This run uses the ASAP7 PDK with modified .lib files. The gates' delay, capacitance and power values were changed, so the results differ from those of the original ASAP7. The other PDK files (.lef, .gds, wire RC) are unchanged.

==> src/rtl/joystick_spi_slave.sv <==
// SPI mode-0 slave emulating a joystick: returns a 40-bit position/button frame
// and accepts an LED command in the first received byte.
module joystick_spi_slave #(
  parameter int SYNC_STAGES = 2
) (
  input  logic       clk50M,
  input  logic       rst,
  input  logic       cs,
  input  logic       sck,
  input  logic       mosi,
  output logic       miso,
  input  logic [9:0] x_pos,
  input  logic [9:0] y_pos,
  input  logic [2:0] buttons,
  output logic [1:0] led,
  output logic       xfer_done,
  output logic       frame_err
);

  localparam logic [1:0] ST_IDLE      = 2'd0;
  localparam logic [1:0] ST_ACTIVE    = 2'd1;
  localparam logic [1:0] ST_WAIT_HIGH = 2'd2;

  localparam logic [1:0] SETTLE_CYCLES = 2'(SYNC_STAGES);
  localparam logic [5:0] FRAME_BITS    = 6'd40;
  localparam logic [5:0] CMD_BITS      = 6'd8;
  localparam logic [5:0] CNT_MAX       = 6'd63;

  logic [SYNC_STAGES-1:0] r_cs_sync;
  logic [SYNC_STAGES-1:0] r_sck_sync;
  logic [SYNC_STAGES-1:0] r_mosi_sync;
  logic                   r_cs_d;
  logic                   r_sck_d;
  logic [1:0]             r_settle;

  logic [1:0]  r_state;
  logic [39:0] r_tx;
  logic [7:0]  r_rx;
  logic [5:0]  r_cnt;
  logic [1:0]  r_led;
  logic        r_xfer_done;
  logic        r_frame_err;

  logic        w_cs;
  logic        w_mosi;
  logic        w_cs_fall;
  logic        w_cs_rise;
  logic        w_sck_fall;
  logic        w_sck_rise;
  logic [39:0] w_tx_load;

  always_ff @(posedge clk50M or posedge rst) begin
    if (rst) begin
      r_cs_sync   <= '1;
      r_sck_sync  <= '0;
      r_mosi_sync <= '0;
      r_cs_d      <= 1'b1;
      r_sck_d     <= 1'b0;
      r_settle    <= '0;
    end else begin
      r_cs_sync   <= {r_cs_sync[SYNC_STAGES-2:0], cs};
      r_sck_sync  <= {r_sck_sync[SYNC_STAGES-2:0], sck};
      r_mosi_sync <= {r_mosi_sync[SYNC_STAGES-2:0], mosi};
      r_cs_d      <= r_cs_sync[SYNC_STAGES-1];
      r_sck_d     <= r_sck_sync[SYNC_STAGES-1];
      // cs stages reset to ones; count until those have flushed so a cs held
      // low across reset release is not mistaken for an idle bus.
      if (r_settle != SETTLE_CYCLES) r_settle <= r_settle + 2'd1;
    end
  end

  always_comb begin
    w_cs       = r_cs_sync[SYNC_STAGES-1];
    w_mosi     = r_mosi_sync[SYNC_STAGES-1];
    w_cs_fall  = r_cs_d & ~w_cs;
    w_cs_rise  = ~r_cs_d & w_cs;
    w_sck_fall = r_sck_d & ~r_sck_sync[SYNC_STAGES-1];
    w_sck_rise = ~r_sck_d & r_sck_sync[SYNC_STAGES-1];
    w_tx_load  = {x_pos[7:0], 6'b0, x_pos[9:8],
                  y_pos[7:0], 6'b0, y_pos[9:8],
                  5'b0, buttons};
  end

  always_ff @(posedge clk50M or posedge rst) begin
    if (rst) begin
      r_state     <= ST_WAIT_HIGH;
      r_tx        <= '0;
      r_rx        <= '0;
      r_cnt       <= '0;
      r_led       <= '0;
      r_xfer_done <= 1'b0;
      r_frame_err <= 1'b0;
    end else begin
      r_xfer_done <= 1'b0;
      r_frame_err <= 1'b0;
      case (r_state)
        ST_WAIT_HIGH: begin
          if ((r_settle == SETTLE_CYCLES) && w_cs) r_state <= ST_IDLE;
        end
        ST_IDLE: begin
          if (w_cs_fall) begin
            r_state <= ST_ACTIVE;
            r_tx    <= w_tx_load;
          end
        end
        ST_ACTIVE: begin
          if (w_cs_rise) begin
            r_state <= ST_IDLE;
            r_cnt   <= '0;
            r_rx    <= '0;
            if (r_cnt == FRAME_BITS) r_xfer_done <= 1'b1;
            else                     r_frame_err <= 1'b1;
          end else begin
            if (w_sck_fall) r_tx <= {r_tx[38:0], 1'b0};
            if (w_sck_rise) begin
              r_rx <= {r_rx[6:0], w_mosi};
              if (r_cnt != CNT_MAX) r_cnt <= r_cnt + 6'd1;
            end
          end
          // rx holds byte 0 for the whole cycle after the count reaches 8
          if ((r_cnt == CMD_BITS) && (r_rx[7:2] == 6'b100000)) r_led <= r_rx[1:0];
        end
        default: r_state <= ST_WAIT_HIGH;
      endcase
    end
  end

  always_comb begin
    miso      = (r_state == ST_ACTIVE) ? r_tx[39] : 1'b0;
    led       = r_led;
    xfer_done = r_xfer_done;
    frame_err = r_frame_err;
  end

endmodule

==> config.mk <==
export PLATFORM = asap7
export DESIGN_NAME = joystick_spi_slave
export DESIGN_NICKNAME = d
export VERILOG_FILES = /design/src/rtl/joystick_spi_slave.sv
export SDC_FILE = /design/constraint.sdc
export NUM_CORES = 1
export LEC_CHECK = 0
export BUFFER_PORTS_ARGS = -buffer_cell BUFx2_ASAP7_75t_R
export CAP_MARGIN = 20
export CORE_AREA = 2.5 2.5 11.6 11.8
export CORNER = TC
export CTS_CLUSTER_SIZE = 14
export DETAILED_ROUTE_END_ITERATION = 8
export DIE_AREA = 0 0 14.1 14.3
export PLACE_DENSITY = 0.92
export REMOVE_ABC_BUFFERS = 1
export SLEW_MARGIN = 20
export SYNTH_ARGS = -nofsm -noshare
export SYNTH_HDL_FRONTEND = slang
export SYNTH_SLANG_ARGS = --single-unit
export TC_NLDM_LIB_FILES = /design/modified/asap7sc7p5t_AO_RVT_TT_nldm_211120.lib /design/modified/asap7sc7p5t_INVBUF_RVT_TT_nldm_220122.lib /design/modified/asap7sc7p5t_OA_RVT_TT_nldm_211120.lib /design/modified/asap7sc7p5t_SIMPLE_RVT_TT_nldm_211120.lib /design/modified/asap7sc7p5t_SEQ_RVT_TT_nldm_220123.lib
==> constraint.sdc <==
# times in ps, capacitances in fF
create_clock -name clk50M -period 460 [get_ports clk50M]
set_clock_uncertainty 20 [all_clocks]
set_input_delay 92 -clock clk50M [delete_from_list [all_inputs] [get_ports clk50M]]
set_output_delay 92 -clock clk50M [all_outputs]
set_load 1 [all_outputs]
==> asap7_excerpts/config.mk <==
# Some lines of asap7/config.mk
# A value set with ?= is a default, which the design's own settings replace.
export DONT_USE_CELLS          = *x1p*_ASAP7* *xp*_ASAP7*
export DONT_USE_CELLS          += SDF* ICG*
export PLACE_DENSITY ?= 0.60
export MIN_ROUTING_LAYER       ?= M2
export MIN_CLK_ROUTING_LAYER   ?= M4
export MAX_ROUTING_LAYER       ?= M7
==> asap7_excerpts/tech.lef <==
# Some lines of asap7/lef/asap7_tech_1x_201209.lef
LAYER M1
  TYPE ROUTING ;
  DIRECTION VERTICAL ;
  PITCH 0.036 ;
  WIDTH 0.018 ;
END M1
LAYER M2
  TYPE ROUTING ;
  DIRECTION HORIZONTAL ;
  WIDTH 0.018 ;
  PITCH 0.045 0.036 ;
END M2
LAYER M3
  TYPE ROUTING ;
  DIRECTION VERTICAL ;
  PITCH 0.036 ;
  WIDTH 0.018 ;
END M3
LAYER M4
  TYPE ROUTING ;
  DIRECTION HORIZONTAL ;
  PITCH 0.048 ;
  WIDTH 0.024 ;
END M4
LAYER M5
  TYPE ROUTING ;
  DIRECTION VERTICAL ;
  PITCH 0.048 ;
  WIDTH 0.024 ;
END M5
LAYER M6
  TYPE ROUTING ;
  DIRECTION HORIZONTAL ;
  PITCH 0.064 ;
  WIDTH 0.032 ;
END M6
LAYER M7
  TYPE ROUTING ;
  DIRECTION VERTICAL ;
  PITCH 0.064 ;
  WIDTH 0.032 ;
  TYPE ROUTING ;
  DIRECTION VERTICAL ;
END M7
# Some lines of asap7/lef/asap7sc7p5t_28_R_1x_220121a.lef
SITE asap7sc7p5t
  CLASS CORE ;
  SIZE 0.054 BY 0.270 ;
END asap7sc7p5t
==> asap7_excerpts/setRC.tcl <==
# Some lines of asap7/setRC.tcl
# kohm/um and fF/um, for estimates until the routed wires are extracted.
set_layer_rc -layer M2 -resistance 4.62311E-02 -capacitance 1.84542E-01
set_layer_rc -layer M3 -resistance 3.63251E-02 -capacitance 1.53955E-01
set_layer_rc -layer M4 -resistance 2.03083E-02 -capacitance 1.89434E-01
set_layer_rc -layer M5 -resistance 1.93005E-02 -capacitance 1.71593E-01
set_layer_rc -layer M6 -resistance 1.18619E-02 -capacitance 1.76146E-01
set_layer_rc -layer M7 -resistance 1.25311E-02 -capacitance 1.47030E-01
set_wire_rc -signal -resistance 3.23151E-02 -capacitance 1.73323E-01
set_wire_rc -clock -resistance 5.13971E-02 -capacitance 1.44549E-01
==> asap7_excerpts/modified/cells.lib <==
/* modified .lib: these are not the original PDK's values */
/* An excerpt, not the whole library; the values are the modified ones that the flow read. It holds,
   for a selection of cell families, the type with the most instances after synthesis of the first
   run. It also covers part of the worst setup path after synthesis of the first run. Some of that
   path's arcs have their delay table, with only the index points near the path's slews and loads.
   Where several tables fit an arc's edges, the slowest sets its delay; tables that set no delay on
   this path are left out. The other tables are samples, cut to their first index points. Units and
   nominal conditions, the same in each file, are given once. Everything else is left out. */
/* /design/modified/asap7sc7p5t_AO_RVT_TT_nldm_211120.lib (modified) */
library (asap7sc7p5t_AO_RVT_TT_nldm_211120) {
  delay_model : table_lookup;
  capacitive_load_unit (1,ff);
  leakage_power_unit : "1pW";
  time_unit : "1ps";
  voltage_unit : "1V";
  nom_voltage : 0.7;
  lu_table_template (delay_template_7x7_x1) {
    variable_1 : input_net_transition;
    variable_2 : total_output_net_capacitance;
  }
  power_lut_template (power_template_7x7_x1) {
    variable_1 : input_transition_time;
    variable_2 : total_output_net_capacitance;
  }
  cell (AOI22x1_ASAP7_75t_R) {
    area : 0.1458;
    leakage_power () {
      value : 264.513;
    }
    pin (Y) {
      direction : output;
      function : "(!A1 * !B1) + (!A1 * !B2) + (!A2 * !B1) + (!A2 * !B2)";
      timing () {
        related_pin : "A1";
        timing_sense : negative_unate;
        timing_type : combinational;
        cell_rise (delay_template_7x7_x1) {
          index_1 ("5, 10");
          index_2 ("0.72, 1.44, 2.88");
          values ( \
            "17.6296, 21.8957, 30.2919", \
            "19.9313, 24.0937, 32.5123" \
          );
        }
      }
      internal_power () {
        related_pin : "B2";
        when : "(!A1 * !A2 * B1)";
        rise_power (power_template_7x7_x1) {
          index_1 ("5, 10, 20");
          index_2 ("0.72, 1.44");
          values ( \
            "0.452807, 0.457079", \
            "0.444094, 0.449381", \
            "0.436428, 0.440851" \
          );
        }
      }
    }
    pin (A1) {
      direction : input;
      capacitance : 0.857;
      rise_capacitance : 0.857;
      fall_capacitance : 0.842952;
    }
    pin (A2) {
      direction : input;
      capacitance : 0.964376;
      rise_capacitance : 0.964328;
      fall_capacitance : 0.964376;
    }
    pin (B1) {
      direction : input;
      capacitance : 0.781964;
      rise_capacitance : 0.781964;
      fall_capacitance : 0.78121;
    }
    pin (B2) {
      direction : input;
      capacitance : 0.89708;
      rise_capacitance : 0.885872;
      fall_capacitance : 0.89708;
    }
  }
}
/* /design/modified/asap7sc7p5t_INVBUF_RVT_TT_nldm_220122.lib (modified) */
library (asap7sc7p5t_INVBUF_RVT_TT_nldm_211120) {
  lu_table_template (delay_template_7x7_x1) {
    variable_1 : input_net_transition;
    variable_2 : total_output_net_capacitance;
  }
  cell (BUFx2_ASAP7_75t_R) {
    area : 0.0729;
    leakage_power () {
      value : 137.79;
    }
    pin (Y) {
      direction : output;
      function : "A";
      timing () {
        related_pin : "A";
        timing_sense : positive_unate;
        timing_type : combinational;
        cell_fall (delay_template_7x7_x1) {
          index_1 ("10, 20, 40");
          index_2 ("2.88, 5.76, 11.52, 23.04");
          values ( \
            "30.6566, 37.6043, 50.3802, 75.2879", \
            "35.4012, 42.2605, 55.171, 80.0664", \
            "44.1165, 51.0915, 63.9189, 88.7036" \
          );
        }
      }
    }
    pin (A) {
      direction : input;
      capacitance : 0.357967;
      rise_capacitance : 0.357967;
      fall_capacitance : 0.357934;
    }
  }
  cell (BUFx3_ASAP7_75t_R) {
    area : 0.08748;
    pin (Y) {
      direction : output;
      function : "A";
      timing () {
        related_pin : "A";
        timing_sense : positive_unate;
        timing_type : combinational;
        cell_fall (delay_template_7x7_x1) {
          index_1 ("10, 20, 40");
          index_2 ("2.88, 5.76, 11.52");
          values ( \
            "27.1476, 32.1072, 40.915", \
            "31.992, 36.9241, 45.5085", \
            "40.336, 45.4316, 54.2722" \
          );
        }
      }
    }
    pin (A) {
      direction : input;
      capacitance : 0.421825;
      rise_capacitance : 0.421825;
      fall_capacitance : 0.421809;
    }
  }
  cell (INVx1_ASAP7_75t_R) {
    area : 0.04374;
    leakage_power () {
      value : 80.3193;
    }
    pin (Y) {
      direction : output;
      function : "!A";
    }
    pin (A) {
      direction : input;
      capacitance : 0.51454;
      rise_capacitance : 0.51454;
      fall_capacitance : 0.514307;
    }
  }
  cell (INVx2_ASAP7_75t_R) {
    area : 0.05832;
    pin (Y) {
      direction : output;
      function : "!A";
      timing () {
        related_pin : "A";
        timing_sense : negative_unate;
        timing_type : combinational;
        cell_rise (delay_template_7x7_x1) {
          index_1 ("20, 40, 80, 160");
          index_2 ("2.88, 5.76");
          values ( \
            "18.6722, 26.1834", \
            "25.3052, 35.0421", \
            "34.3257, 48.0064", \
            "46.6016, 65.8514" \
          );
        }
      }
    }
    pin (A) {
      direction : input;
      capacitance : 0.990032;
      rise_capacitance : 0.990032;
      fall_capacitance : 0.989036;
    }
  }
}
/* /design/modified/asap7sc7p5t_OA_RVT_TT_nldm_211120.lib (modified) */
library (asap7sc7p5t_OA_RVT_TT_nldm_211120) {
  lu_table_template (delay_template_7x7_x1) {
    variable_1 : input_net_transition;
    variable_2 : total_output_net_capacitance;
  }
  power_lut_template (power_template_7x7_x1) {
    variable_1 : input_transition_time;
    variable_2 : total_output_net_capacitance;
  }
  cell (OAI22x1_ASAP7_75t_R) {
    area : 0.1458;
    leakage_power () {
      value : 251.6;
    }
    pin (Y) {
      direction : output;
      function : "(!A1 * !A2) + (!B1 * !B2)";
      timing () {
        related_pin : "B1";
        timing_sense : negative_unate;
        timing_type : combinational;
        when : "(A1 * A2 * !B2)";
        cell_rise (delay_template_7x7_x1) {
          index_1 ("10, 20, 40");
          index_2 ("0.72, 1.44");
          values ( \
            "14.7124, 17.814", \
            "17.518, 20.6914", \
            "21.8789, 25.6323" \
          );
        }
      }
      internal_power () {
        related_pin : "B2";
        when : "(!A1 * A2 * !B1)";
        rise_power (power_template_7x7_x1) {
          index_1 ("5, 10");
          index_2 ("0.72, 1.44");
          values ( \
            "0.325448, 0.326159", \
            "0.320296, 0.32042" \
          );
        }
      }
    }
    pin (A1) {
      direction : input;
      capacitance : 0.792;
      rise_capacitance : 0.780123;
      fall_capacitance : 0.792;
    }
    pin (A2) {
      direction : input;
      capacitance : 0.894068;
      rise_capacitance : 0.894068;
      fall_capacitance : 0.892655;
    }
    pin (B1) {
      direction : input;
      capacitance : 0.724274;
      rise_capacitance : 0.723031;
      fall_capacitance : 0.724274;
    }
    pin (B2) {
      direction : input;
      capacitance : 0.830125;
      rise_capacitance : 0.830125;
      fall_capacitance : 0.818662;
    }
  }
}
/* /design/modified/asap7sc7p5t_SIMPLE_RVT_TT_nldm_211120.lib (modified) */
library (asap7sc7p5t_SIMPLE_RVT_TT_nldm_211120) {
  lu_table_template (delay_template_7x7_x1) {
    variable_1 : input_net_transition;
    variable_2 : total_output_net_capacitance;
  }
  cell (AND3x1_ASAP7_75t_R) {
    area : 0.08748;
    leakage_power () {
      value : 107.813;
    }
    pin (Y) {
      direction : output;
      function : "(A * B * C)";
      timing () {
        related_pin : "A";
        timing_sense : positive_unate;
        timing_type : combinational;
        cell_rise (delay_template_7x7_x1) {
          index_1 ("5, 10");
          index_2 ("0.72, 1.44, 2.88");
          values ( \
            "28.2551, 33.1344, 41.4789", \
            "29.9267, 34.867, 43.1157" \
          );
        }
      }
    }
    pin (A) {
      direction : input;
      capacitance : 0.513087;
      rise_capacitance : 0.512519;
      fall_capacitance : 0.513087;
    }
    pin (B) {
      direction : input;
      capacitance : 0.481123;
      rise_capacitance : 0.481123;
      fall_capacitance : 0.470758;
    }
    pin (C) {
      direction : input;
      capacitance : 0.480492;
      rise_capacitance : 0.480492;
      fall_capacitance : 0.469171;
    }
  }
  cell (MAJx2_ASAP7_75t_R) {
    area : 0.13122;
    leakage_power () {
      value : 377.551;
    }
    pin (Y) {
      direction : output;
      function : "(A * B) + (A * C) + (B * C)";
      timing () {
        related_pin : "A";
        timing_sense : positive_unate;
        timing_type : combinational;
        cell_rise (delay_template_7x7_x1) {
          index_1 ("5, 10");
          index_2 ("1.44, 2.88, 5.76");
          values ( \
            "32.7097, 38.514, 48.3691", \
            "34.9364, 40.7291, 50.5837" \
          );
        }
      }
    }
    pin (A) {
      direction : input;
      capacitance : 0.466142;
      rise_capacitance : 0.465858;
      fall_capacitance : 0.466142;
    }
    pin (B) {
      direction : input;
      capacitance : 0.879614;
      rise_capacitance : 0.872641;
      fall_capacitance : 0.879614;
    }
    pin (C) {
      direction : input;
      capacitance : 0.748028;
      rise_capacitance : 0.748028;
      fall_capacitance : 0.747379;
    }
  }
  cell (NAND2x1_ASAP7_75t_R) {
    area : 0.08748;
    leakage_power () {
      value : 184.296;
    }
    pin (Y) {
      direction : output;
      function : "(!A) + (!B)";
      timing () {
        related_pin : "A";
        timing_sense : negative_unate;
        timing_type : combinational;
        cell_fall (delay_template_7x7_x1) {
          index_1 ("40, 80");
          index_2 ("2.88, 5.76, 11.52");
          values ( \
            "23.2277, 33.1316, 51.0737", \
            "29.3384, 41.2336, 61.1856" \
          );
        }
      }
    }
    pin (A) {
      direction : input;
      capacitance : 0.891165;
      rise_capacitance : 0.891165;
      fall_capacitance : 0.858574;
    }
    pin (B) {
      direction : input;
      capacitance : 0.891298;
      rise_capacitance : 0.889959;
      fall_capacitance : 0.891298;
    }
  }
  cell (NOR2x1_ASAP7_75t_R) {
    area : 0.08748;
    leakage_power () {
      value : 92.731;
    }
    pin (Y) {
      direction : output;
      function : "(!A * !B)";
      timing () {
        related_pin : "A";
        timing_sense : negative_unate;
        timing_type : combinational;
        cell_rise (delay_template_7x7_x1) {
          index_1 ("5, 10");
          index_2 ("0.72, 1.44");
          values ( \
            "13.9592, 18.179", \
            "16.2207, 20.4739" \
          );
        }
      }
    }
    pin (A) {
      direction : input;
      capacitance : 0.851156;
      rise_capacitance : 0.819182;
      fall_capacitance : 0.851156;
    }
    pin (B) {
      direction : input;
      capacitance : 0.864603;
      rise_capacitance : 0.864603;
      fall_capacitance : 0.862503;
    }
  }
  cell (OR4x1_ASAP7_75t_R) {
    area : 0.10206;
    leakage_power () {
      value : 98.5979;
    }
    pin (Y) {
      direction : output;
      function : "(A) + (B) + (C) + (D)";
      timing () {
        related_pin : "D";
        timing_sense : positive_unate;
        timing_type : combinational;
        cell_fall (delay_template_7x7_x1) {
          index_1 ("20, 40, 80");
          index_2 ("0.72, 1.44, 2.88");
          values ( \
            "40.34, 44.5007, 51.2298", \
            "43.8204, 47.969, 54.664", \
            "48.8154, 53.0936, 60.0541" \
          );
        }
      }
    }
    pin (A) {
      direction : input;
      capacitance : 0.465016;
      rise_capacitance : 0.465016;
      fall_capacitance : 0.462148;
    }
    pin (B) {
      direction : input;
      capacitance : 0.430447;
      rise_capacitance : 0.422038;
      fall_capacitance : 0.430447;
    }
    pin (C) {
      direction : input;
      capacitance : 0.427266;
      rise_capacitance : 0.418883;
      fall_capacitance : 0.427266;
    }
    pin (D) {
      direction : input;
      capacitance : 0.442441;
      rise_capacitance : 0.432738;
      fall_capacitance : 0.442441;
    }
  }
  cell (TIEHIx1_ASAP7_75t_R) {
    area : 0.04374;
    leakage_power () {
      value : 1.11358;
    }
    pin (H) {
      direction : output;
      function : "1";
    }
  }
  cell (XOR2x2_ASAP7_75t_R) {
    area : 0.16038;
    leakage_power () {
      value : 349.371;
    }
    pin (Y) {
      direction : output;
      function : "(A * !B) + (!A * B)";
      timing () {
        related_pin : "A";
        timing_sense : positive_unate;
        timing_type : combinational;
        when : "!B";
        cell_rise (delay_template_7x7_x1) {
          index_1 ("5, 10");
          index_2 ("1.44, 2.88");
          values ( \
            "20.8296, 24.3622", \
            "21.9204, 25.4506" \
          );
        }
      }
    }
    pin (A) {
      direction : input;
      capacitance : 0.782711;
      rise_capacitance : 0.713275;
      fall_capacitance : 0.782711;
    }
    pin (B) {
      direction : input;
      capacitance : 0.826226;
      rise_capacitance : 0.826226;
      fall_capacitance : 0.819686;
    }
  }
}
/* /design/modified/asap7sc7p5t_SEQ_RVT_TT_nldm_220123.lib (modified) */
library (asap7sc7p5t_SEQ_RVT_TT_nldm_220123) {
  lu_table_template (delay_template_7x7) {
    variable_1 : input_net_transition;
    variable_2 : total_output_net_capacitance;
  }
  power_lut_template (passive_power_template_7x1) {
    variable_1 : input_transition_time;
  }
  cell (DFFASRHQNx1_ASAP7_75t_R) {
    area : 0.37908;
    leakage_power () {
      value : 320.296;
    }
    pin (QN) {
      direction : output;
      function : "IQN";
      timing () {
        related_pin : "CLK";
        timing_sense : non_unate;
        timing_type : rising_edge;
        cell_fall (delay_template_7x7) {
          index_1 ("5, 10");
          index_2 ("2.88, 5.76");
          values ( \
            "82.6758, 99.1937", \
            "84.8028, 101.321" \
          );
        }
      }
    }
    pin (CLK) {
      direction : input;
      capacitance : 0.402722;
      rise_capacitance : 0.402722;
      fall_capacitance : 0.401154;
      internal_power () {
        when : "(!D * !RESETN * !SETN * !QN)";
        rise_power (passive_power_template_7x1) {
          index_1 ("5, 10");
          values ( \
            "0.307066, 0.303724" \
          );
        }
      }
    }
    pin (D) {
      direction : input;
      capacitance : 0.488661;
      rise_capacitance : 0.488661;
      fall_capacitance : 0.486117;
    }
    pin (RESETN) {
      direction : input;
      capacitance : 0.643617;
      rise_capacitance : 0.643617;
      fall_capacitance : 0.641472;
    }
    pin (SETN) {
      direction : input;
      capacitance : 0.939122;
      rise_capacitance : 0.937199;
      fall_capacitance : 0.939122;
    }
    ff (IQN,IQNN) {
      clear : "!SETN";
      clocked_on : "CLK";
      next_state : "!D";
      preset : "!RESETN";
    }
  }
}
# results with the modified .lib
### After elaboration in Yosys (flattened, before gate mapping)

Cells that the tools add are included.

* bits of input ports: 28
* bits in registers: 70

* bitwise operators: 8
* $add $sub $neg: 2
* equality and inequality tests: 13
* reductions and logical operators: 11
* multiplexer cells: 20

Operator list (number)
* 40-bit two-way mux: 3
* 40-bit case mux with 2 select lines: 1
* 6-bit two-way mux: 3
* 8-bit two-way mux: 2
* 6-bit equality test, second input constant: 2
* 2-bit != test, second input constant: 6
* 1-bit two-way mux: 7
* 6-bit by 1-bit adder with 6-bit output, second input constant: 1
* 6-bit by 4-bit equality test with 1-bit output, second input constant: 1
* 2-bit two-way mux: 3
* 6-bit != test, second input constant: 1
* 2-bit case mux with 3 select lines: 1
* 3-bit AND reduction: 2
* 2-bit nonzero test: 3
* 1-bit bitwise AND: 4
* 2-bit equality test, second input constant: 2
* 1-bit NOT: 4
* 2-bit AND reduction: 2
* 4-bit AND reduction: 1
* 2-bit by 1-bit adder with 2-bit output, second input constant: 1
* 2-bit by 1-bit equality test with 1-bit output, second input constant: 1
* 1-bit logical AND: 2
* 2-bit zero test: 1

### Longest topological paths before layout

Gate-level depths: netlist of the first run.

* depth in word-level cells: 5
* gate-level depth with buffers: 8
* mapped depth without buffers: 5

### Worst setup path before layout of the first run

No wires, ideal clock.

* path type: register -> register
* from: register r_state[0]
* to: register r_tx[11]
* stages on the path, launching flop included: 7
* period minus slack after synthesis: 340.9 ps
* buffers on the path: 2
* setup slack: 119.1 ps
* data required time: 407.1 ps
* data arrival time: 288.0 ps
* cells stage by stage: DFFASRHQNx1 INVx2 NAND2x1 OR4x1 BUFx3 BUFx2 OAI22x1

* word-level cells in the longest chain between the ends: 3
* elaborated cells between the ends (all ways): 8
* those cells by class: 4 x eq/ne; 1 x mux; 3 x reduce/logical

RTL lines
* start, declared: RTL line 36 `logic [1:0] r_state;`
* start signal, assigned: RTL line 86 `r_state <= ST_WAIT_HIGH;`
* start signal, assigned: RTL line 98 `if ((r_settle == SETTLE_CYCLES) && w_cs) r_state <= ST_IDLE;`
* start signal, assigned: RTL line 102 `r_state <= ST_ACTIVE;`
* 2-bit by 1-bit equality test with 1-bit output / 2-bit zero test (equally long branches): RTL line 96 `case (r_state)`
* 2-bit != test (no line) / 2-bit nonzero test (equally long branches)
* 4-bit AND reduction (no line)
* end signal, assigned: RTL line 103 `r_tx <= w_tx_load;`
* end signal, assigned: RTL line 114 `if (w_sck_fall) r_tx <= {r_tx[38:0], 1'b0};`
* end, declared: RTL line 37 `logic [39:0] r_tx;`

Several ways; a longest one is shown, not always the timed one.
A chain may end at the register's enable or synchronous reset.

### Worst setup path after layout of the first run

* from: register r_state[0]
* to: output miso

* word-level cells in the longest chain between the ends: 2

RTL lines
* 2-bit by 1-bit equality test with 1-bit output: RTL line 129 `miso = (r_state == ST_ACTIVE) ? r_tx[39] : 1'b0;`
* 1-bit two-way mux: RTL line 129
* end, declared: RTL line 11 `output logic miso,`

Every way passes these cells.

### Use of the excerpt's cells after synthesis of the first run

Cells by type
* DFFASRHQNx1: number 70, area of all instances 26.536 um^2
* NAND2x1: number 29, area of all instances 2.537 um^2
* OAI22x1: number 25, area of all instances 3.645 um^2
* INVx1: number 23, area of all instances 1.006 um^2
* AOI22x1: number 22, area of all instances 3.208 um^2
* BUFx2: number 19, area of all instances 1.385 um^2
* NOR2x1: number 7, area of all instances 0.612 um^2
* AND3x1: number 6, area of all instances 0.525 um^2
* OR4x1: number 4, area of all instances 0.408 um^2
* BUFx3: number 3, area of all instances 0.262 um^2
* INVx2: number 3, area of all instances 0.175 um^2
* XOR2x2: number 1, area of all instances 0.160 um^2
* MAJx2: number 1, area of all instances 0.131 um^2
* TIEHIx1: number 1, area of all instances 0.044 um^2
* other types (19): number 59, area of all instances 7.013 um^2
* total: number 273, area of all instances 47.647 um^2

### Slew, load and delay along the worst setup path after synthesis of the first run

No wires, ideal clock.

* path type: register -> register
* launch clock arrival: 0.0 ps

Arc by arc
* DFFASRHQNx1: timing arc CLK to QN, transitions rise to fall, input slew 0.0 ps, load 3.05 fF, arc delay 81.5 ps
* INVx2: timing arc A to Y, transitions fall to rise, input slew 48.3 ps, load 4.94 fF, arc delay 34.7 ps
* NAND2x1: timing arc A to Y, transitions rise to fall, input slew 40.9 ps, load 4.84 fF, arc delay 30.1 ps
* OR4x1: timing arc D to Y, transitions fall to fall, input slew 40.4 ps, load 0.42 fF, arc delay 42.1 ps
* BUFx3: timing arc A to Y, transitions fall to fall, input slew 12.5 ps, load 5.43 fF, arc delay 32.7 ps
* BUFx2: timing arc A to Y, transitions fall to fall, input slew 22.2 ps, load 7.24 fF, arc delay 46.5 ps
* OAI22x1: timing arc B1 to Y, transitions fall to rise, input slew 37.8 ps, load 0.49 fF, arc delay 20.2 ps

* data arrival time: 288.0 ps
* data required time: 407.1 ps
* setup slack: 119.1 ps

# results with the modified .lib
==> results of run 1 <==
==> power by group through the flow <==
stage / logic [uW] / clock network (uW) / registers, uW
floorplan: 60.0 / 0 / 221
global placement: 73.3 / 0 / 223
detailed placement: 74.9 / 0 / 224
CTS: 76.7 / 136 / 218
global route: 82.5 / 142 / 220
finish: 77.7 / 134 / 218
==> what timing repair did <==
action | 4_1_cts | 5_1_grt
hold buffers | 3 | 0
pin swaps | 0 | 0
endpoints found under the hold margin | 3 | 0
endpoints found under the setup margin | 1 | 1
resized for setup | 0 | 2
setup buffers | 1 | 0
==> flip-flops by register name, summed over array words and instances, names as in the netlist <==
register and count:
r_sck_d 1, r_sck_sync 2, xfer_done 1, frame_err 1, r_settle 2, r_rx 8, r_tx 40, r_mosi_sync 2
r_cs_d 1, r_state 2, r_cnt 6, r_cs_sync 2, led 2
==> metrics by stage <==
stage | worst slack, ps | TNS [ps] | instances | util [%]
after detailed placement | 30.4 | 0 | 418 | 66.1
after CTS | 9.68 | 0 | 438 | 68.8
after floorplan | -96.2 | -2280 | 314 | -
after global routing | 1.08 | 0 | 438 | 69.0
after global placement | 42.9 | 0 | 418 | 66.1
final | 20.7 | 0 | 438 | 69.0
==> area by class of cell <==
| type | instances | share of cell area (%) |
|---|---|---|
| tap | 66 | 3.47 |
| sequential | 70 | 47.9 |
| tie | 70 | 5.53 |
| inverter | 27 | 2.32 |
| multi-input combinational | 147 | 30.9 |
| timing repair buffer | 42 | 6.66 |
| clock inverter | 3 | 0.500 |
| clock buffer | 13 | 2.76 |
==> logic make-up after synthesis <==
logic type / after synthesis / synth area share, %
XOR/XNOR: 1 / 0.337
other: 1 / 0.0918
flip-flops: 70 / 55.7
AO/OA/AOI/OAI: 83 / 22.9
adder cells (fa/ha/maj): 1 / 0.275
AND/OR/NAND/NOR: 62 / 12.3
buffers and inverters: 55 / 8.32
==> final timing paths <==
path	slack [ps]	to	start	cells after the start
worst max-delay path	21	miso	r_state[0]	5
worst min-delay path	8	r_mosi_sync[0]	mosi	2
worst max register to register	27	r_tx[0]	r_cs_d	5
worst min register to register	30	r_sck_sync[1]	r_sck_sync[0]	1
max in group asynchronous	270	r_tx[19]	rst	3
min in group asynchronous	25	r_sck_sync[1]	rst	2
==> per-layer routing <==
metal	global-route usage, %	vias up	share of wire, %
M7	0	-	0
M6	0	0	0
M5	2.27	0	5.4
M4	1.39	30	10
M3	8.85	222	49
M2	11.6	1665	35
M1	-	1079	-
==> cell usage in the layout, fill, tap and decap left out, types with 3 or more instances in the layout <==
cell type / count
AND2x2: 3
AND3x1: 6
AND5x1: 3
AO32x1: 4
AOI22x1: 22
BUFx2: 44
BUFx6f: 9
DFFASRHQNx1: 70
INVx1: 22
INVx2: 4
INVx4: 3
NAND2x1: 29
NOR2x1: 7
OA211x2: 23
OA21x2: 4
OAI22x1: 25
OR4x1: 4
TIEHIx1: 70
==> run_results.csv, run 1 <==
group,metric,value,unit
run_status,status,"complete, no violations",
critical_path,path_max_fanout,22,
yosys,syn-cell-area,47.6,um2
routing,routed-wl-m3,391,um
sta,finalCritPeriodShare,95.5,%
placed_design,dpl.hpwl,563,um
final_layout,area.growth.synth_to_final,16.3,%
final_layout,final_nets,395,
global_route,grt.total_usage,4.91,%
hold_path,hold_class,"in -> reg",
power,p_sw_share,27.2,%
final_layout,drive_above_1_share,26.6,%
power,p_total,430,uW
die,die_h,14.3,um
clocking,cts_tree,"built",
critical_path,slowest_delay,86,ps
critical_path,cpMaxStageDelayCell,"DFFASRHQNx1",
critical_path,arrival,327,ps
sta,setup_viol,0,
sta,hold-worst-slack,8.40,ps
clocking,numCtsBuffers,9,
final_layout,n_fill_cell,380,
yosys,synth_most_common_cell,"DFFASRHQNx1",
sta,slew_violations,0,
sta,clock.fmax,2280,MHz
global_route,grt_pass1_wl,1.34,mm
routing,dr_total_vias,2996,
clocking,cts_htree_levels,3,
routing,first_pass_iters,4,
routing,drt_iter0_drc,134,
power,leakagePower,0.0421,uW
critical_path,worstPathRequired,348,ps
job,max-cap-violations,0,
die,row_count,33,
clocking,insertion_delay,79,ps
critical_path,cp_top_family,"buffers and inverters",
routing,drt-m2-wl,277,um
power,seq_power_share,50.7,%
yosys,synth.yosys.warnings,1,
routing,drt_wl_total,794,um
final_layout,regArea,26.5,um2
final_layout,multiInputGateArea,17.1,um2
power,power_density,7770,mW/mm2
clocking,cts_sinks,70,
sta,worst_slew_pin_slew,185,ps
routing,drc,0,
yosys,syn-instance-count,273,
clocking,cts.path.max_buffers,2,
global_route,overflow,0,
routing,wl_per_cell,1.81,um
global_route,grt_max_degree,37,
final_layout,design_area,55.4,um2
final_layout,n_antenna_cell,0,
yosys,synth_seq_cells,70,
power,combPwrFrac,18.1,%
yosys,synth_top_area_share,55.7,%
die,die_x,14.1,um
die,initial_utilization,59.3,%
power,p_switching,117,uW
sta,rsz0062_at_grt,"false",
critical_path,startpoint_type,"flip-flop",
sta,min_period,439,ps
die,dieArea,202,um2
placed_design,gp_congestion,0.547,
placed_design,io_buffer_count,32,
routing,wl_m4,81,um
clocking,cts_root_buf,"BUFx2",
sta,hold_viol_final,0,
critical_path,cp-end-kind,"output pin",
routing,ant_nets,0,
power,pwr-share-clk,31.2,%
yosys,synth-async-reset-ratio,100,%
power,intPower,313,uW
critical_path,path_cells,"INVx2 > NAND2x1 > BUFx12f > NOR2x1 > BUFx2",
yosys,postSynthAreaPerCell,0.175,um2
placed_design,place_area,53.1,um2
global_route,first_global_vias,2717,
yosys,synth-seq-area-share,55.7,%
clocking,path_clk_slew,42,ps
critical_path,critPathBufInv,3,
yosys,synth_ff_type,"DFFASRHQNx1",
die,core_area,80.4,um2
yosys,synthTopCellsByCount,"DFFASRHQNx1 (70), NAND2x1 (29), OAI22x1 (25)",
routing,vias_per_cell,6.84,
yosys,synthDistinctLibCells,33,
critical_path,criticalPathCategory,"reg -> out",
yosys,synth_area_leaders,"DFFASRHQNx1 (56%), OAI22x1 (7.6%), AOI22x1 (6.7%), OA211x2 (5.6%), NAND2x1 (5.3%)",
sta,slew_headroom,42.2,%
yosys,synth_top_area_cell,"DFFASRHQNx1",
die,io_pins,33,
power,ir_drop,3170,uV
Power figures use the tool's default switching activity.
==> inputs of run 2 (changes only) <==
--- a/config.mk
+++ b/config.mk
@@ -9,6 +9,7 @@
 export CAP_MARGIN = 20
 export CORE_AREA = 2.5 2.5 11.6 11.8
 export CORNER = TC
+export CTS_BUF_LIST = BUFx8_ASAP7_75t_R BUFx16f_ASAP7_75t_R
 export CTS_CLUSTER_SIZE = 14
 export DETAILED_ROUTE_END_ITERATION = 8
 export DIE_AREA = 0 0 14.1 14.3
# results with the modified .lib
==> run_results.csv, run 2 (synthesis gave the netlist of run 1 again) <==
group,metric,value,unit
final_layout,drive_above_1_share,25.8,%
global_route,overflow,0,
job,max-cap-violations,0,
routing,first_pass_iters,4,
global_route,first_global_vias,2693,
power,intPower,344,uW
final_layout,largest_register,"r_tx",
final_layout,top_regs,"r_tx (40), r_rx (8), r_cnt (6)",
global_route,grt.total_usage,4.99,%
sta,setup_viol,0,
sta,setup_tns,0,ps
clocking,cts.path.max_buffers,2,
final_layout,mostFrequentLayoutCells,"DFFASRHQNx1 (70), TIEHIx1 (70), BUFx2 (32), NAND2x1 (29), OAI22x1 (25)",
clocking,insertion_delay,67,ps
routing,drc,0,
routing,ant_nets,0,
power,ir_drop,2550,uV
placed_design,place_area,53.1,um2
placed_design,io_buffer_count,32,
critical_path,reg2regPathDepth,5,
run_status,status,"complete, no violations",
final_layout,fin_cells,434,
placed_design,dp_slack,30.4,ps
global_route,grt_max_degree,37,
final_layout,largest_register_ffs,40,
critical_path,arrival,332,ps
power,leakagePower,0.0425,uW
final_layout,design_area,55.5,um2
sta,fin_ws,15.6,ps
hold_path,hold_class,"in -> reg",
die,row_count,33,
final_layout,final_util,69.0,%
die,initial_utilization,59.3,%
global_route,grt_pass1_wl,1.34,mm
critical_path,startpoint_type,"flip-flop",
clocking,cts_resized,0,
sta,hold_viol_final,0,
critical_path,worstPathRequired,348,ps
critical_path,worstReg2RegStart,"r_cs_d",
critical_path,cpMaxStageDelayCell,"DFFASRHQNx1",
die,io_pins,33,
clocking,numCtsBuffers,9,
sta,clock.fmax,2250,MHz
clocking,cts_sinks,70,
hold_path,hold_depth,1,
die,die_h,14.3,um
placed_design,dpl.cell_count,418,
final_layout,area.growth.synth_to_final,16.4,%
sta,rsz0062_at_grt,"false",
routing,vias_per_cell,6.84,
die,die_x,14.1,um
sta,slew_violations,0,
clocking,cts_tree,"built",
clocking,postCtsSetupBuffers,0,
power,seq_power_share,47.5,%
routing,drt_wl_total,800,um
sta,min_period,444,ps
critical_path,timing.rr.end,"r_tx[0]",
final_layout,final_nets,391,
critical_path,r2r_slack,37,ps
die,core_area,80.4,um2
critical_path,path_max_fanout,22,
die,dieArea,202,um2
routing,dr_total_vias,2969,
clocking,cts_htree_levels,3,
hold_path,hold_end,"r_mosi_sync[0]",
power,p_sw_share,25.8,%
clocking,cts_root_buf,"BUFx8",
critical_path,slowest_delay,87,ps
critical_path,cp-end-kind,"output pin",
sta,slew_headroom,42.0,%
critical_path,path_cells,"INVx2 > NAND2x1 > BUFx6f > NOR2x1 > BUFx2",
power,power_density,8350,mW/mm2
routing,drt_iter0_drc,82,
critical_path,criticalPathCategory,"reg -> out",
placed_design,dpl.hpwl,563,um
placed_design,gp_congestion,0.547,
clocking,path_clk_slew,19,ps
power,combPwrFrac,16.3,%
hold_path,hold_start,"mosi",
routing,wl_per_cell,1.84,um
sta,worst_slew_pin_slew,186,ps
sta,finalCritPeriodShare,96.6,%
clocking,cts_hold_buf,0,
power,p_switching,119,uW
final_layout,n_antenna_cell,0,
power,pwr-share-clk,36.2,%
==> run 2: changes by cell type in the layout (fill, tap and decap cells not counted) <==
cell / previous run / this run
BUFx12f: 1 / 0
BUFx6f: 9 / 6
BUFx2: 44 / 32
INVx2: 4 / 7
BUFx8: 0 / 9
BUFx16f: 0 / 1
BUFx24: 1 / 0
==> run 2: final cells by class <==
cell class / count / area, um2
inverters: 27 / 1.28
tie cells: 70 / 3.06
clock buffers: 10 / 1.90
clock inverters: 6 / 0.452
flip-flops and latches: 70 / 26.5
well taps: 66 / 1.92
fillers: 361 / 24.9
multi-input cells: 147 / 17.1
repair buffers: 38 / 3.21
==> run 2: per-stage QoR <==
| stage | hold slack (ps) | power, uW |
|---|---|---|
| 3_3_place_gp | 38.0 | 297 |
| 2_1_floorplan | 37.8 | 281 |
| 6_report | 6.21 | 463 |
| 4_1_cts | 5.09 | 464 |
| 3_5_place_dp | 38.6 | 299 |
| 5_1_grt | 1.76 | 477 |
==> run 2: routing by layer <==
layer	track usage, %	vias up	routed length, um
M1	-	1071	-
M2	11.7	1639	281
M3	8.85	224	387
M4	1.19	35	84
M5	2.86	0	46
M6	0	0	0
M7	0	-	0
==> run 2: how the worst max path moves through the flow <==
stage                     depth (start not counted)  startpoint  slack [ps]        to
after floorplan                                   5  r_state[0]         -96  r_cnt[0]
after global placement                            5      r_cs_d          43   r_tx[0]
after detailed placement                          5      r_cs_d          30   r_tx[0]
after CTS                                         5  r_state[0]          16      miso
after global routing                              5  r_state[0]           2      miso
final                                             5  r_state[0]          16      miso
==> run 2: power by group through the flow <==
stage                     registers [uW]  clock network (uW)  logic [uW]
after floorplan                      221                   0        60.0
after global placement               223                   0        73.3
after detailed placement             224                   0        74.9
after CTS                            220                 169        75.2
after global routing                 221                 175        80.4
final                                220                 168        75.5
==> run 2: worst max-delay path, delay by kind of cell (launching register included) <==
| kind | cells | cell delay [ps] |
|---|---|---|
| simple gates | 2 | 59 |
| flops | 1 | 87 |
| buf+inv | 3 | 114 |
==> inputs of run 3 (changes only) <==
--- a/config.mk
+++ b/config.mk
@@ -14,6 +14,7 @@
 export DETAILED_ROUTE_END_ITERATION = 8
 export DIE_AREA = 0 0 14.1 14.3
 export PLACE_DENSITY = 0.92
+export RECOVER_POWER = 25
 export REMOVE_ABC_BUFFERS = 1
 export SLEW_MARGIN = 20
 export SYNTH_ARGS = -nofsm -noshare
# results with the modified .lib
==> run_results.csv, run 3 (synthesis gave the netlist of run 1 again) <==
group,metric,value,unit
placed_design,dpl.hpwl,563,um
die,initial_utilization,59.3,%
critical_path,worstPathRequired,348,ps
routing,routed-wl-m3,387,um
power,p_total,463,uW
routing,drc,0,
sta,setup_tns,0,ps
sta,min_period,444,ps
global_route,grt_max_degree,37,
critical_path,cp-end-kind,"output pin",
sta,clock.fmax,2250,MHz
clocking,cts_htree_levels,3,
clocking,cts_sinks,70,
die,row_count,33,
global_route,overflow,0,
clocking,cts_root_buf,"BUFx8",
final_layout,drive_above_1_share,25.5,%
power,combPwrFrac,16.3,%
routing,drt_wl_total,800,um
power,pwr-share-clk,36.2,%
clocking,cts_resized,0,
final_layout,mostFrequentLayoutCells,"DFFASRHQNx1 (70), TIEHIx1 (70), BUFx2 (32), NAND2x1 (29), OAI22x1 (25)",
placed_design,io_buffer_count,32,
placed_design,dpl.cell_count,418,
power,ir_drop,2550,uV
sta,finalCritPeriodShare,96.6,%
final_layout,largest_register,"r_tx",
power,leakagePower,0.0424,uW
routing,ant_nets,0,
global_route,grt_pass1_wl,1.34,mm
die,dieArea,202,um2
critical_path,path_max_fanout,22,
sta,setup_viol,0,
final_layout,top_regs,"r_tx (40), r_rx (8), r_cnt (6)",
sta,slew_headroom,-11.9,%
critical_path,slowest_delay,87,ps
final_layout,fin_cells,434,
die,die_h,14.3,um
sta,worst_slew_pin_slew,358,ps
die,io_pins,33,
critical_path,arrival,332,ps
routing,drt-m2-wl,281,um
placed_design,gp_congestion,0.547,
critical_path,criticalPathCategory,"reg -> out",
routing,wl_per_cell,1.84,um
power,power_density,8350,mW/mm2
final_layout,final_util,69.0,%
routing,dr_total_vias,2969,
final_layout,area.growth.synth_to_final,16.4,%
clocking,path_clk_slew,19,ps
global_route,first_global_vias,2693,
global_route,grt.total_usage,4.99,%
placed_design,dp_slack,30.4,ps
power,p_sw_share,25.8,%
clocking,insertion_delay,67,ps
run_status,status,"finished with violations",
routing,drt_iter0_drc,82,
final_layout,final_nets,391,
clocking,cts_hold_buf,0,
sta,rsz0062_at_grt,"false",
final_layout,n_antenna_cell,0,
routing,wl_m4,84,um
job,max-cap-violations,0,
hold_path,hold_class,"in -> reg",
die,core_area,80.4,um2
routing,first_pass_iters,4,
critical_path,cpMaxStageDelayCell,"DFFASRHQNx1",
clocking,numCtsBuffers,9,
die,die_x,14.1,um
clocking,postCtsSetupBuffers,0,
sta,hold_viol_final,0,
clocking,cts.path.max_buffers,2,
sta,fin_ws,15.6,ps
power,seq_power_share,47.5,%
power,intPower,344,uW
final_layout,largest_register_ffs,40,
power,p_switching,119,uW
clocking,cts_tree,"built",
run_status,violations,"max-slew violations",
critical_path,path_cells,"INVx2 > NAND2x1 > BUFx6f > NOR2x1 > BUFx2",
routing,vias_per_cell,6.84,
sta,slew_violations,37,
critical_path,startpoint_type,"flip-flop",
run 3: worst paths after layout:
check | start | endpoint | slack (ps) | depth (start not counted)
worst max-delay path | r_state[0] | miso | 16 | 5
worst min-delay path | mosi | r_mosi_sync[0] | 6 | 1
worst max register to register | r_cs_d | r_tx[0] | 37 | 5
worst min register to register | r_sck_sync[0] | r_sck_sync[1] | 37 | 1
max in group asynchronous | rst | r_tx[20] | 165 | 3
min in group asynchronous | rst | r_sck_sync[0] | 88 | 2
run 3: metrics by stage:
| stage | instance area, um2 | hold slack, ps |
|---|---|---|
| final | 55.4 | 6.21 |
| after CTS | 55.5 | 5.09 |
| after detailed placement | 53.1 | 38.6 |
| after global routing | 55.4 | 1.76 |
| after floorplan | 48.0 | 37.8 |
| after global placement | 53.1 | 38.0 |
run 3: layer usage:
layer  share of wire (%)  track usage, %
M7                     0               0
M6                     0               0
M5                   5.8            2.86
M4                    11            1.19
M3                    48            8.85
M2                    35            11.7
run 3: power by group through the flow:
stage	Sequential, uW	Clock [uW]	Combinational, uW
6_report	220	168	75.5
3_5_place_dp	224	0	74.9
2_1_floorplan	221	0	60.0
5_1_grt	221	175	80.4
4_1_cts	220	169	75.2
3_3_place_gp	223	0	73.3
run 3: layout make-up:
type                    count  area (um2)
clock inverters             6       0.452
fillers                   360        24.9
flip-flops and latches     70        26.5
inverters                  27        1.27
clock buffers              10        1.90
multi-input cells         147        17.1
repair buffers             38        3.21
well taps                  66        1.92
tie cells                  70        3.06
run 3: worst max-delay path, delay by kind of cell (launching register included):
family	cells	cell delay (ps)
buf+inv	3	114
simple gates	2	59
flops	1	87
